[config.mk]
export PLATFORM = asap7
export DESIGN_NAME = counter_mod_updown_flat
export DESIGN_NICKNAME = d
export VERILOG_FILES = /design/src/rtl/counter_mod_updown_pkg.sv /design/src/rtl/counter_mod_updown_if.sv /design/src/rtl/counter_mod_updown_next.sv /design/src/rtl/counter_mod_updown.sv /design/src/flat_wrapper.sv
export SDC_FILE = /design/constraint.sdc
export NUM_CORES = 1
export LEC_CHECK = 0
export ABC_CLOCK_PERIOD_IN_PS = 245
export BUFFER_PORTS_ARGS = -buffer_cell BUFx2_ASAP7_75t_R
export CAP_MARGIN = 20
export CORE_MARGIN = 1.2
export CORE_UTILIZATION = 55
export CORNER = BC
export CTS_BUF_LIST = BUFx8_ASAP7_75t_R
export CTS_CLUSTER_SIZE = 25
export DETAILED_ROUTE_END_ITERATION = 8
export HOLD_SLACK_MARGIN = 3.0
export PLACE_DENSITY = 0.8
export SYNTH_ARGS = -nofsm -noshare
export SYNTH_HDL_FRONTEND = slang
export SYNTH_SLANG_ARGS = --single-unit
[constraint.sdc]
# times in ps, capacitances in fF
create_clock -name CLK -period 245 [get_ports CLK]
set_input_delay 24.5 -clock CLK [delete_from_list [all_inputs] [get_ports CLK]]
set_output_delay 24.5 -clock CLK [all_outputs]
set_load 3 [all_outputs]
[src/rtl/counter_mod_updown_pkg.sv]
// Shared definitions for the modulo up/down counter family: parameter legality
// and the one-bit headroom used by the next-state compare.
package mantle_counter_pkg;

  // Headroom so O >= MAX stays a plain unsigned compare even when MAX is full scale.
  localparam int EXT_BITS = 1;

  function automatic longint unsigned full_scale(input int width);
    return (64'd1 << width) - 64'd1;
  endfunction

  function automatic bit params_legal(input int width,
                                      input longint unsigned max,
                                      input longint unsigned init);
    return (width >= 1) && (width <= 32) && (max > 0) &&
           (max <= full_scale(width)) && (init <= max);
  endfunction

endpackage

[src/rtl/counter_mod_updown_if.sv]
// Control and status bundle of one counter stage. The counter is the slave;
// whoever drives CE/LD/UP/I is the master.
interface counter_mod_updown_if #(
  parameter int WIDTH = 8
);
  logic             CE;
  logic             LD;
  logic             UP;
  logic [WIDTH-1:0] I;
  logic [WIDTH-1:0] O;
  logic             COUT;

  modport master (output CE, LD, UP, I, input O, COUT);
  modport slave  (input CE, LD, UP, I, output O, COUT);
endinterface

[src/rtl/counter_mod_updown_next.sv]
// Combinational next-value and wrap indicator for the modulo up/down counter.
// Kept apart from the register so it can be checked on its own.
module counter_mod_next
  import mantle_counter_pkg::*;
#(
  parameter int              WIDTH = 8,
  parameter longint unsigned MAX   = full_scale(WIDTH)
) (
  input  logic [WIDTH-1:0] o,
  input  logic             up,
  input  logic             ce,
  input  logic             ld,
  input  logic [WIDTH-1:0] i,
  output logic [WIDTH-1:0] nxt,
  output logic             cout
);

  localparam int             EXT     = WIDTH + EXT_BITS;
  localparam logic [63:0]    MAX64   = MAX;
  localparam logic [EXT-1:0] MAX_EXT = MAX64[EXT-1:0];

  logic [EXT-1:0] o_ext;
  logic [EXT-1:0] inc_ext;
  logic [EXT-1:0] dec_ext;
  logic [EXT-1:0] nxt_ext;
  logic           at_top;
  logic           at_zero;

  assign o_ext   = {{EXT_BITS{1'b0}}, o};
  assign inc_ext = o_ext + EXT'(1);
  assign dec_ext = o_ext - EXT'(1);
  // Loaded values above MAX also count as "at top" so they wrap to 0 going up.
  assign at_top  = (o_ext >= MAX_EXT);
  assign at_zero = (o == '0);

  always_comb begin
    nxt_ext = o_ext;
    if (ld) begin
      nxt_ext = {{EXT_BITS{1'b0}}, i};
    end else if (ce) begin
      if (up) nxt_ext = at_top  ? '0      : inc_ext;
      else    nxt_ext = at_zero ? MAX_EXT : dec_ext;
    end
  end

  assign nxt  = nxt_ext[WIDTH-1:0];
  assign cout = ce & ~ld & ((up & at_top) | (~up & at_zero));

  // Wrap selection never leaves anything in the headroom bit.
  always_comb assert (nxt_ext[EXT-1:WIDTH] == '0);

endmodule

[src/rtl/counter_mod_updown.sv]
// Parametrised modulo up/down counter with load, enable and async reset.
// Holds only the register; next-state logic lives in counter_mod_next.
module counter_mod_updown
  import mantle_counter_pkg::*;
#(
  parameter int              WIDTH = 8,
  parameter longint unsigned MAX   = full_scale(WIDTH),
  parameter longint unsigned INIT  = 0
) (
  input  logic                 CLK,
  input  logic                 ASYNCRESETN,
  counter_mod_updown_if.slave  bus
);

  if (!params_legal(WIDTH, MAX, INIT)) begin : g_param_check
    $error("counter_mod_updown: illegal WIDTH/MAX/INIT combination");
  end

  localparam logic [63:0]      INIT64 = INIT;
  localparam logic [WIDTH-1:0] INIT_W = INIT64[WIDTH-1:0];

  logic [WIDTH-1:0] count;
  logic [WIDTH-1:0] count_nxt;

  counter_mod_next #(
    .WIDTH (WIDTH),
    .MAX   (MAX)
  ) u_next (
    .o    (count),
    .up   (bus.UP),
    .ce   (bus.CE),
    .ld   (bus.LD),
    .i    (bus.I),
    .nxt  (count_nxt),
    .cout (bus.COUT)
  );

  always_ff @(posedge CLK or negedge ASYNCRESETN) begin
    if (!ASYNCRESETN) count <= INIT_W;
    else              count <= count_nxt;
  end

  assign bus.O = count;

endmodule

[src/flat_wrapper.sv]
// flat-port wrapper written by rule: the top's interface ports become plain ports
module counter_mod_updown_flat import mantle_counter_pkg::*;
#(
  parameter int              WIDTH = 8,
  parameter longint unsigned MAX   = full_scale(WIDTH),
  parameter longint unsigned INIT  = 0
)
  (CLK, ASYNCRESETN, bus_CE, bus_LD, bus_UP, bus_I, bus_O, bus_COUT);
  counter_mod_updown_if #(.WIDTH(WIDTH)) bus_i ();
  input  logic CLK;
  input  logic ASYNCRESETN;
  input wire logic [$bits(bus_i.CE)-1:0] bus_CE;
  input wire logic [$bits(bus_i.LD)-1:0] bus_LD;
  input wire logic [$bits(bus_i.UP)-1:0] bus_UP;
  input wire logic [$bits(bus_i.I)-1:0] bus_I;
  output wire logic [$bits(bus_i.O)-1:0] bus_O;
  output wire logic [$bits(bus_i.COUT)-1:0] bus_COUT;
  assign bus_i.CE = bus_CE;
  assign bus_i.LD = bus_LD;
  assign bus_i.UP = bus_UP;
  assign bus_i.I = bus_I;
  assign bus_O = bus_i.O;
  assign bus_COUT = bus_i.COUT;
  counter_mod_updown #(.WIDTH(WIDTH), .MAX(MAX), .INIT(INIT)) u_core (.CLK(CLK), .ASYNCRESETN(ASYNCRESETN), .bus(bus_i));
endmodule
==> impl_metrics.ini, run 1 <==
[sta]
skew_ps = 0.6514
rsz0062_at_grt = no
relSlewSlack_pct = 81.02
fin_crit_ps = 240.3
hold_violations = 0
tns_ps = 0
tightestPinTransition_ps = 60.75
setup_viol = 0
slew_viol_final = 0
max_freq_ghz = 4.161
final.period_utilization_pct = 98.08

[setup_path]
worst-path-buf-inv = 1
cp_max_fo = 7
critPathSlowestCell = DFFASRHQNx1
crit_cells = 5
cp_slowest_stage_delay_ps = 59
crit_family = simple AND/OR/NAND/NOR gates
r2r_cells = 4
critPathKind = reg2out
path_cells = AND4x2 > AND4x1 > AND3x1 > OA211x2 > BUFx2
worst_ep_arrival_time_ps = 216
crit_path_end_kind = primary output
worstPathRequired_ps = 221
start_kind = flip-flop

[global_route]
grt_max_degree = 17
grt_pass1_wl_um = 382
overflow = 0
grt_pass1_vias = 940
grtUsageTotal_pct = 6.078

[power_and_ir_drop]
p_per_area_nw_per_um2 = 14910
pwr-share-comb_pct = 34.9
p_sw_uw = 67.89
peakVddDrop_uv = 4801
p_leak_nw = 7.505
p_seq_share_pct = 29.7
intPower_uw = 141.4
p_sw_share_pct = 32.43
p_clk_share_pct = 35.5

[cts]
clk_pin_slew_ps = 8
tritoncts = built
numCtsBuffers = 3
clkLatencyLatePin_ps = 31
clock-sinks = 8
clock-root-buffer = BUFx8
htreeDepth = 1
cts_resized = 0
cts_buffer_depth = 2

[floorplanning]
start_util_pct = 58.51
dieWidth_um = 6.938
dieArea_um2 = 48.14
die_h_um = 6.938
boundaryPins = 22
rows = 16
core_um2 = 19.36

[place]
io_buffers = 21
dp_hpwl_um = 181.2
finalWeightedCongestion = 0.4888

[synthesis]
ys_types = 32
ys_seq_area_share_pct = 26.77
synth-seq-cells = 8
yosys_warnings = 1
syn_inst = 94
synth.cell_area_um2 = 11.33
avgSynthCellArea_um2 = 0.1205

[cells_and_area]
largest_reg_flops = 8
antenna_cells = 0
fin_util_pct = 72.52
drive_above_1_share_pct = 40.00
final_nets = 135
syn_to_final_growth_pct = 23.93

[min_path]
hold_path_class = in2async

[route]
wl_per_cell_um = 1.553
drc = 0
route.m4.wl_um = 20
viasPerCell = 6.401
wl_m2_um = 86
drt_wl_total_um = 236
route.m3.wl_um = 115
via_count = 973
drtIter0Drc = 22
highest_layer = M5
antenna_left = 0
dr.pass1.iters = 2

[job]
drv_cap = 0

[status]
outcome = finished, final reports clean
-- worst reg2reg max path: cells and delay by family, from the launching register on --
kind | cells | stage delay, ps
flops | 1 | 59
simple gates | 4 | 103
-- worst paths after layout --
kind / startpoint / endpoint / slack (ps)
setup reg to reg: u_core.bus.O[1] / u_core.bus.O[6] / 69
min in group CLK: bus_I[2] / u_core.bus.O[2] / 11
hold reg to reg: u_core.bus.O[2] / u_core.bus.O[2] / 69
setup / recovery: u_core.bus.O[1] / bus_COUT / 5
hold / removal: ASYNCRESETN / u_core.bus.O[0] / 3
max in group asynchronous: ASYNCRESETN / u_core.bus.O[6] / 232
-- through the flow --
stage               total power, mW  cell area, µm²  setup slack, ps  instances  hold WS, ps
finish                       0.2093           14.04            4.694        152        3.064
global route                 0.2158           14.04            1.245        152        4.596
CTS                          0.2096           14.04            5.203        152        3.508
detailed placement           0.1350           13.44            39.88        148        29.49
global placement             0.1343           13.44            41.82        148        29.41
floorplan                    0.1229           11.63            63.76        101        7.597
-- what timing repair did --
action / CTS / global route
endpoints found under the setup margin: 0 / 0
hold buffers: 1 / 0
hold endpoints to repair: 8 / 0
setup buffers: 0 / 0
-- kinds of logic (layout without fill, tap and decap cells) --
logic type             count (synthesis)  count (layout)  share of synthesized area [%]
buffers and inverters                 20              39                          11.58
flip-flops                             8               8                          26.77
AND/OR/NAND/NOR                       42              42                          35.65
AO/OA/AOI/OAI                         20              20                          21.36
other                                  1               8                         0.3861
XOR/XNOR                               3               3                          4.247
-- layout by cell type (no fill, tap or decap), types with 2 or more instances in the layout --
cell,instances
BUFx2,22
INVx1,13
AND3x1,9
DFFASRHQNx1,8
TIEHIx1,8
OA211x2,5
NAND2x1,5
OR3x1,5
AO21x1,4
AND2x2,4
AND4x1,3
NOR2x1,3
OR4x1,3
OR2x2,3
OA21x2,3
BUFx8,3
NOR3x1,2
OAI21x1,2
OR5x1,2
XNOR2x2,2
-- metal layers --
layer / vias up / track usage [%]
M1: 377 / -
M2: 524 / 12.37
M3: 58 / 12.05
M4: 14 / 1.783
M5: 0 / 3.484
M6: 0 / 0
M7: - / 0
-- synthesized netlist by cell type --
cell type,number,area share (%)
BUFx3,3,2.3
NOR2x1,3,2.3
OA22x2,1,1.3
AO221x1,1,1.3
OR4x2,1,1.0
XOR2x2,1,1.4
OR5x1,2,2.1
BUFx6f,2,2.6
OR2x2,3,2.3
NAND2x1,5,3.9
AND2x2,4,3.1
AOI221x1,1,1.8
DFFASRHQNx1,8,27
AND4x1,3,2.7
OA211x2,5,5.1
BUFx4f,1,1.0
INVx1,13,5.0
TIEHIx1,1,0.39
AO21x1,4,3.1
AOI22x1,1,1.3
OR4x1,3,2.7
AND3x1,9,6.9
AND4x2,1,1.0
BUFx2,1,0.64
OA21x2,3,2.7
OR3x1,5,3.9
NOR3x1,2,2.8
AOI211x1,1,1.5
OR3x2,1,0.90
OAI21x1,2,2.1
XNOR2x2,2,2.8
AO22x1,1,1.2
-- power groups by stage --
| stage | clock, mW | sequential [mW] | combinational [mW] |
|---|---|---|---|
| 2_1_floorplan | 0 | 0.0578 | 0.0651 |
| 3_5_place_dp | 0 | 0.0624 | 0.0726 |
| 4_1_cts | 0.0745 | 0.0618 | 0.0732 |
| 6_report | 0.0743 | 0.0621 | 0.0730 |
| 3_3_place_gp | 0 | 0.0621 | 0.0723 |
| 5_1_grt | 0.0763 | 0.0628 | 0.0766 |
-- cell type report --
class / count / area, µm²
multi-input cells: 65 / 6.940
clock buffers: 3 / 0.5249
inverters: 13 / 0.5686
fillers: 113 / 5.322
tie cells: 8 / 0.3499
flip-flops and latches: 8 / 3.033
repair buffers: 23 / 1.691
well taps: 32 / 0.9331
(Power assumes the default switching activity.)
==> inputs of run 2 (changes only) <==
--- a/config.mk
+++ b/config.mk
@@ -16,6 +16,7 @@
 export DETAILED_ROUTE_END_ITERATION = 8
 export HOLD_SLACK_MARGIN = 3.0
 export PLACE_DENSITY = 0.8
+export RECOVER_POWER = 50
 export SYNTH_ARGS = -nofsm -noshare
 export SYNTH_HDL_FRONTEND = slang
 export SYNTH_SLANG_ARGS = --single-unit
==> impl_metrics.ini, run 2 (synthesized netlist as in run 1, its figures left out) <==
[status]
outcome = finished, final reports clean

[cts]
clkLatencyLatePin_ps = 31
clk_pin_slew_ps = 8
clock-root-buffer = BUFx8
tritoncts = built
htreeDepth = 1
cts_post_setup_buffers_inserted = 0
clock-sinks = 8
cts_buffer_depth = 2
numCtsBuffers = 3

[place]
place_area_um2 = 13.44
dp_slack_ps = 39.88
dp_hpwl_um = 181.2
finalWeightedCongestion = 0.4888
io_buffers = 21

[setup_path]
rr_startpoint = u_core.bus.O[1]
worstPathRequired_ps = 221
worst_ep_arrival_time_ps = 216
critPathKind = reg2out
r2r_slack_ps = 69
cp_max_fo = 7
path_cells = AND4x2 > AND4x1 > AND3x1 > OA211x2 > BUFx2
reg2reg_to = u_core.bus.O[6]
critPathSlowestCell = DFFASRHQNx1
crit_path_end_kind = primary output
crit_family = simple AND/OR/NAND/NOR gates
r2r_cells = 4
worst-path-buf-inv = 1
start_kind = flip-flop
cp_slowest_stage_delay_ps = 60

[route]
drt_wl_total_um = 236
wl_per_cell_um = 1.553
antenna_left = 0
drc = 0
dr.pass1.iters = 2
drtIter0Drc = 22
via_count = 974
viasPerCell = 6.408

[global_route]
grt_pass1_vias = 940
grt_pass1_wl_um = 382
grt_max_degree = 17
busiest_layer = M2
use_m2_pct = 12.37
grtUsageTotal_pct = 6.078
overflow = 0
m4_usage_pct = 1.783
gr-usage-m3_pct = 12.05

[floorplanning]
start_util_pct = 58.51
dieArea_um2 = 48.14
die_h_um = 6.938
dieWidth_um = 6.938
core_um2 = 19.36
rows = 16
boundaryPins = 22

[cells_and_area]
antenna_cells = 0
layout_common_cells = BUFx2 (23), INVx1 (13), AND3x1 (9)
fin_util_pct = 72.44
syn_to_final_growth_pct = 23.81
final_nets = 135
design_area_um2 = 14.03
largest_reg_flops = 8
drive_above_1_share_pct = 40.00
final_common_cell = BUFx2

[power_and_ir_drop]
peakVddDrop_uv = 4753
p_leak_nw = 7.482
p_per_area_nw_per_um2 = 14900

[sta]
rsz0062_at_grt = no
tns_ps = 0
skew_ps = 0.6517
setup_slack_ps = 4.530
setup_viol = 0
fin_crit_ps = 240.5
relSlewSlack_pct = 81.02
max_freq_ghz = 4.159
tightestPinTransition_ps = 60.75
hold_violations = 0
timing.hold.ws_ps = 3.064
slew_viol_final = 0
final.period_utilization_pct = 98.15

[job]
drv_cap = 0

[min_path]
hold_path_class = in2async
-- run 2: changes by cell type in the layout (fill, tap and decap cells not counted) --
cell,change
BUFx2,+1
BUFx3,-1
-- run 2: metrics by stage --
step           total power [mW]  std cells
3_3_place_gp             0.1343        148
4_1_cts                  0.2096        152
2_1_floorplan            0.1229        101
6_report                 0.2090        152
5_1_grt                  0.2154        152
3_5_place_dp             0.1350        148
-- run 2: where the power goes --
group          internal [mW]  switching (mW)  total [mW]
Combinational         0.0360          0.0367      0.0727
Clock                 0.0552          0.0191      0.0743
Sequential            0.0499          0.0121      0.0621
Total                  0.141          0.0679       0.209
-- run 2: layer usage --
metal | wire, µm | up-vias
M6 | 0 | 0
M1 | - | 377
M7 | 0 | -
M4 | 20 | 14
M2 | 86 | 525
M5 | 13 | 0
M3 | 115 | 58
-- run 2: repair_timing --
action                    4_1_cts  5_1_grt
hold endpoints to repair        8        0
hold buffers                    1        0
gates resized for setup         0        0
-- run 2: final cells by class --
cell class | instances | area [µm²]
tap | 32 | 0.9331
fill | 114 | 5.336
sequential | 8 | 3.033
tie | 8 | 0.3499
clock buffer | 3 | 0.5249
multi-input combinational | 65 | 6.940
inverter | 13 | 0.5686
timing repair buffer | 23 | 1.677
-- run 2: worst max path at each step --
| stage | startpoint | endpoint | slack (ps) | depth (start not counted) |
|---|---|---|---|---|
| after floorplan | u_core.bus.O[1] | bus_COUT | 64 | 5 |
| after global placement | u_core.bus.O[1] | bus_COUT | 42 | 5 |
| after detailed placement | u_core.bus.O[1] | bus_COUT | 40 | 5 |
| after CTS | u_core.bus.O[1] | bus_COUT | 5 | 5 |
| after global routing | u_core.bus.O[1] | bus_COUT | 1 | 5 |
| final | u_core.bus.O[1] | bus_COUT | 5 | 5 |
==> inputs of run 3 (changes only) <==
--- a/config.mk
+++ b/config.mk
@@ -19,4 +19,6 @@
 export RECOVER_POWER = 50
 export SYNTH_ARGS = -nofsm -noshare
 export SYNTH_HDL_FRONTEND = slang
+export SYNTH_HIERARCHICAL = 1
+export SYNTH_MINIMUM_KEEP_SIZE = 0
 export SYNTH_SLANG_ARGS = --single-unit
==> impl_metrics.ini, run 3 <==
[status]
outcome = finished, final reports clean

[setup_path]
cp_max_fo = 6
worst_ep_arrival_time_ps = 196
worst-path-buf-inv = 3
crit_family = simple AND/OR/NAND/NOR gates
critPathSlowestCell = OR4x1
rr_startpoint = u_core/bus.O[2]
crit_path_end_kind = primary output
reg2reg_to = u_core/bus.O[7]
r2r_cells = 5
worstPathRequired_ps = 221
path_cells = INVx1 > OR4x1 > OR3x1 > INVx1 > OA211x2 > BUFx2
path_common_cell = INVx1
r2r_slack_ps = 58
crit_path_start = u_core/bus.O[2]
crit_path_end = bus_COUT
critPathKind = reg2out
start_kind = flip-flop
crit_cells = 6
cp_slowest_stage_delay_ps = 40

[cells_and_area]
regArea_um2 = 3.033
final_nets = 126
design_area_um2 = 13.53
final_common_cell = BUFx2
drive_above_1_share_pct = 44.14
syn_to_final_growth_pct = 22.76
multi_input_area_um2 = 6.284
largest_reg_flops = 8
layout_common_cells = BUFx2 (22), INVx1 (10), DFFASRHQNx1 (8), TIEHIx1 (8), AND2x2 (6)
antenna_cells = 0
n_fill_cell = 113

[synthesis]
async_flop_share_pct = 100.0
yosys-top-cells-count = DFFASRHQNx1 (8), INVx3 (8), INVx1 (7), AND2x2 (6)
synth-simple-area-share_pct = 32.14
synth_top_area_cell = DFFASRHQNx1
avgSynthCellArea_um2 = 0.1267
synth_top_area_share_pct = 27.51
ys_seq_area_share_pct = 27.51
yosys.area_share.xor_xnor_pct = 5.820
synth_comb_area_leader = simple AND/OR/NAND/NOR gates
yosys_warnings = 34
synth_fa_ha_area_share_pct = 0
ys_top_cells_by_area = DFFASRHQNx1 (28%), INVx3 (5.3%), AND2x2 (4.8%)
syn_inst = 87
synth-seq-cells = 8
synth-compound-area-share_pct = 19.05
synth_ff_type = DFFASRHQNx1
synth.cell_area_um2 = 11.02
ys_types = 31

[sta]
final.period_utilization_pct = 89.96
tightestPinTransition_ps = 54.51
setup_slack_ps = 24.60
relSlewSlack_pct = 82.97
slew_viol_final = 0
tns_ps = 0
hold_violations = 0
setup_viol = 0
fin_crit_ps = 220.4
rsz0062_at_grt = no
skew_ps = 0.5904
max_freq_ghz = 4.537

[power_and_ir_drop]
peakVddDrop_uv = 4242
p_total_uw = 199.4
p_per_area_nw_per_um2 = 14740
p_leak_nw = 6.967

[place]
dp_slack_ps = 63.74
io_buffers = 21
finalWeightedCongestion = 0.4606
dp_hpwl_um = 156.1
place_area_um2 = 13.02

[cts]
cts_post_setup_buffers_inserted = 0
clkLatencyLatePin_ps = 31
clock-root-buffer = BUFx8
cts_resized = 0
holdBufCountCts = 1
cts_buffer_depth = 2
htreeDepth = 1
clock-sinks = 8
tritoncts = built
clk_pin_slew_ps = 8
numCtsBuffers = 3

[global_route]
grt_pass1_wl_um = 351
grt_pass1_vias = 800
grt_max_degree = 12
overflow = 0
grtUsageTotal_pct = 5.651

[floorplanning]
dieArea_um2 = 47.28
boundaryPins = 22
start_util_pct = 57.62
rows = 16
die_h_um = 6.876
dieWidth_um = 6.876
core_um2 = 19.13

[route]
drt_wl_total_um = 212
via_count = 885
viasPerCell = 6.189
drtIter0Drc = 14
dr.pass1.iters = 2
wl_per_cell_um = 1.483
drc = 0
antenna_left = 0

[min_path]
hold_path_class = in2async

[job]
drv_cap = 0
run 3: per-stage QoR:
step	hold WS, ps	cells	util [%]
floorplan	7.597	94	-
global placement	29.43	139	68.06
detailed placement	29.43	139	68.06
CTS	4.287	143	71.19
global route	3.998	143	70.73
finish	3.562	143	70.73
run 3: worst register-to-register path: stages, from the launching register on:
cell and delay (ps):
DFFASRHQNx1 37, INVx1 23, AND5x2 40, AO32x1 25, AND5x1 31, AO221x2 17
run 3: final cells by class:
type / count / share of cell area (%)
Multi-Input combinational cell: 55 / 46.44
Clock buffer: 3 / 3.879
Timing Repair Buffer: 22 / 11.85
Tap cell: 32 / 6.897
Sequential cell: 8 / 22.41
Inverter: 15 / 5.927
Tie cell: 8 / 2.586
run 3: metal layers:
metal / wire length (µm) / GRT usage [%] / part of all wire, % / vias up
M7: 0 / 0 / 0 / -
M6: 0 / 0 / 0 / 0
M5: 15 / 3.518 / 7.1 / 0
M4: 17 / 1.285 / 8.0 / 17
M3: 95 / 10.12 / 45 / 56
M2: 84 / 12.79 / 40 / 475
M1: - / - / - / 337
run 3: worst min-delay path by stage:
stage,startpoint,cells after the start,to,slack [ps]
final,ASYNCRESETN,2,u_core/bus.O[5],4
after global routing,ASYNCRESETN,2,u_core/bus.O[5],4
after CTS,ASYNCRESETN,2,u_core/bus.O[5],4
after detailed placement,ASYNCRESETN,1,u_core/bus.O[5],29
after global placement,ASYNCRESETN,1,u_core/bus.O[6],29
after floorplan,ASYNCRESETN,0,u_core/bus.O[0],8
run 3: power breakdown:
part	switching [mW]	total [mW]	internal, mW
clock	0.0196	0.0748	0.0552
sequential	0.00341	0.0511	0.0477
combinational	0.0416	0.0735	0.0320
run 3: logic make-up (layout without fill, tap and decap cells):
group | count (synthesis) | count (layout)
and+or+nand+nor | 34 | 34
buffers and inverters | 23 | 40
AOI/OAI and AO/OA | 17 | 17
DFF | 8 | 8
xor gates and xnor gates | 4 | 4
other | 1 | 8
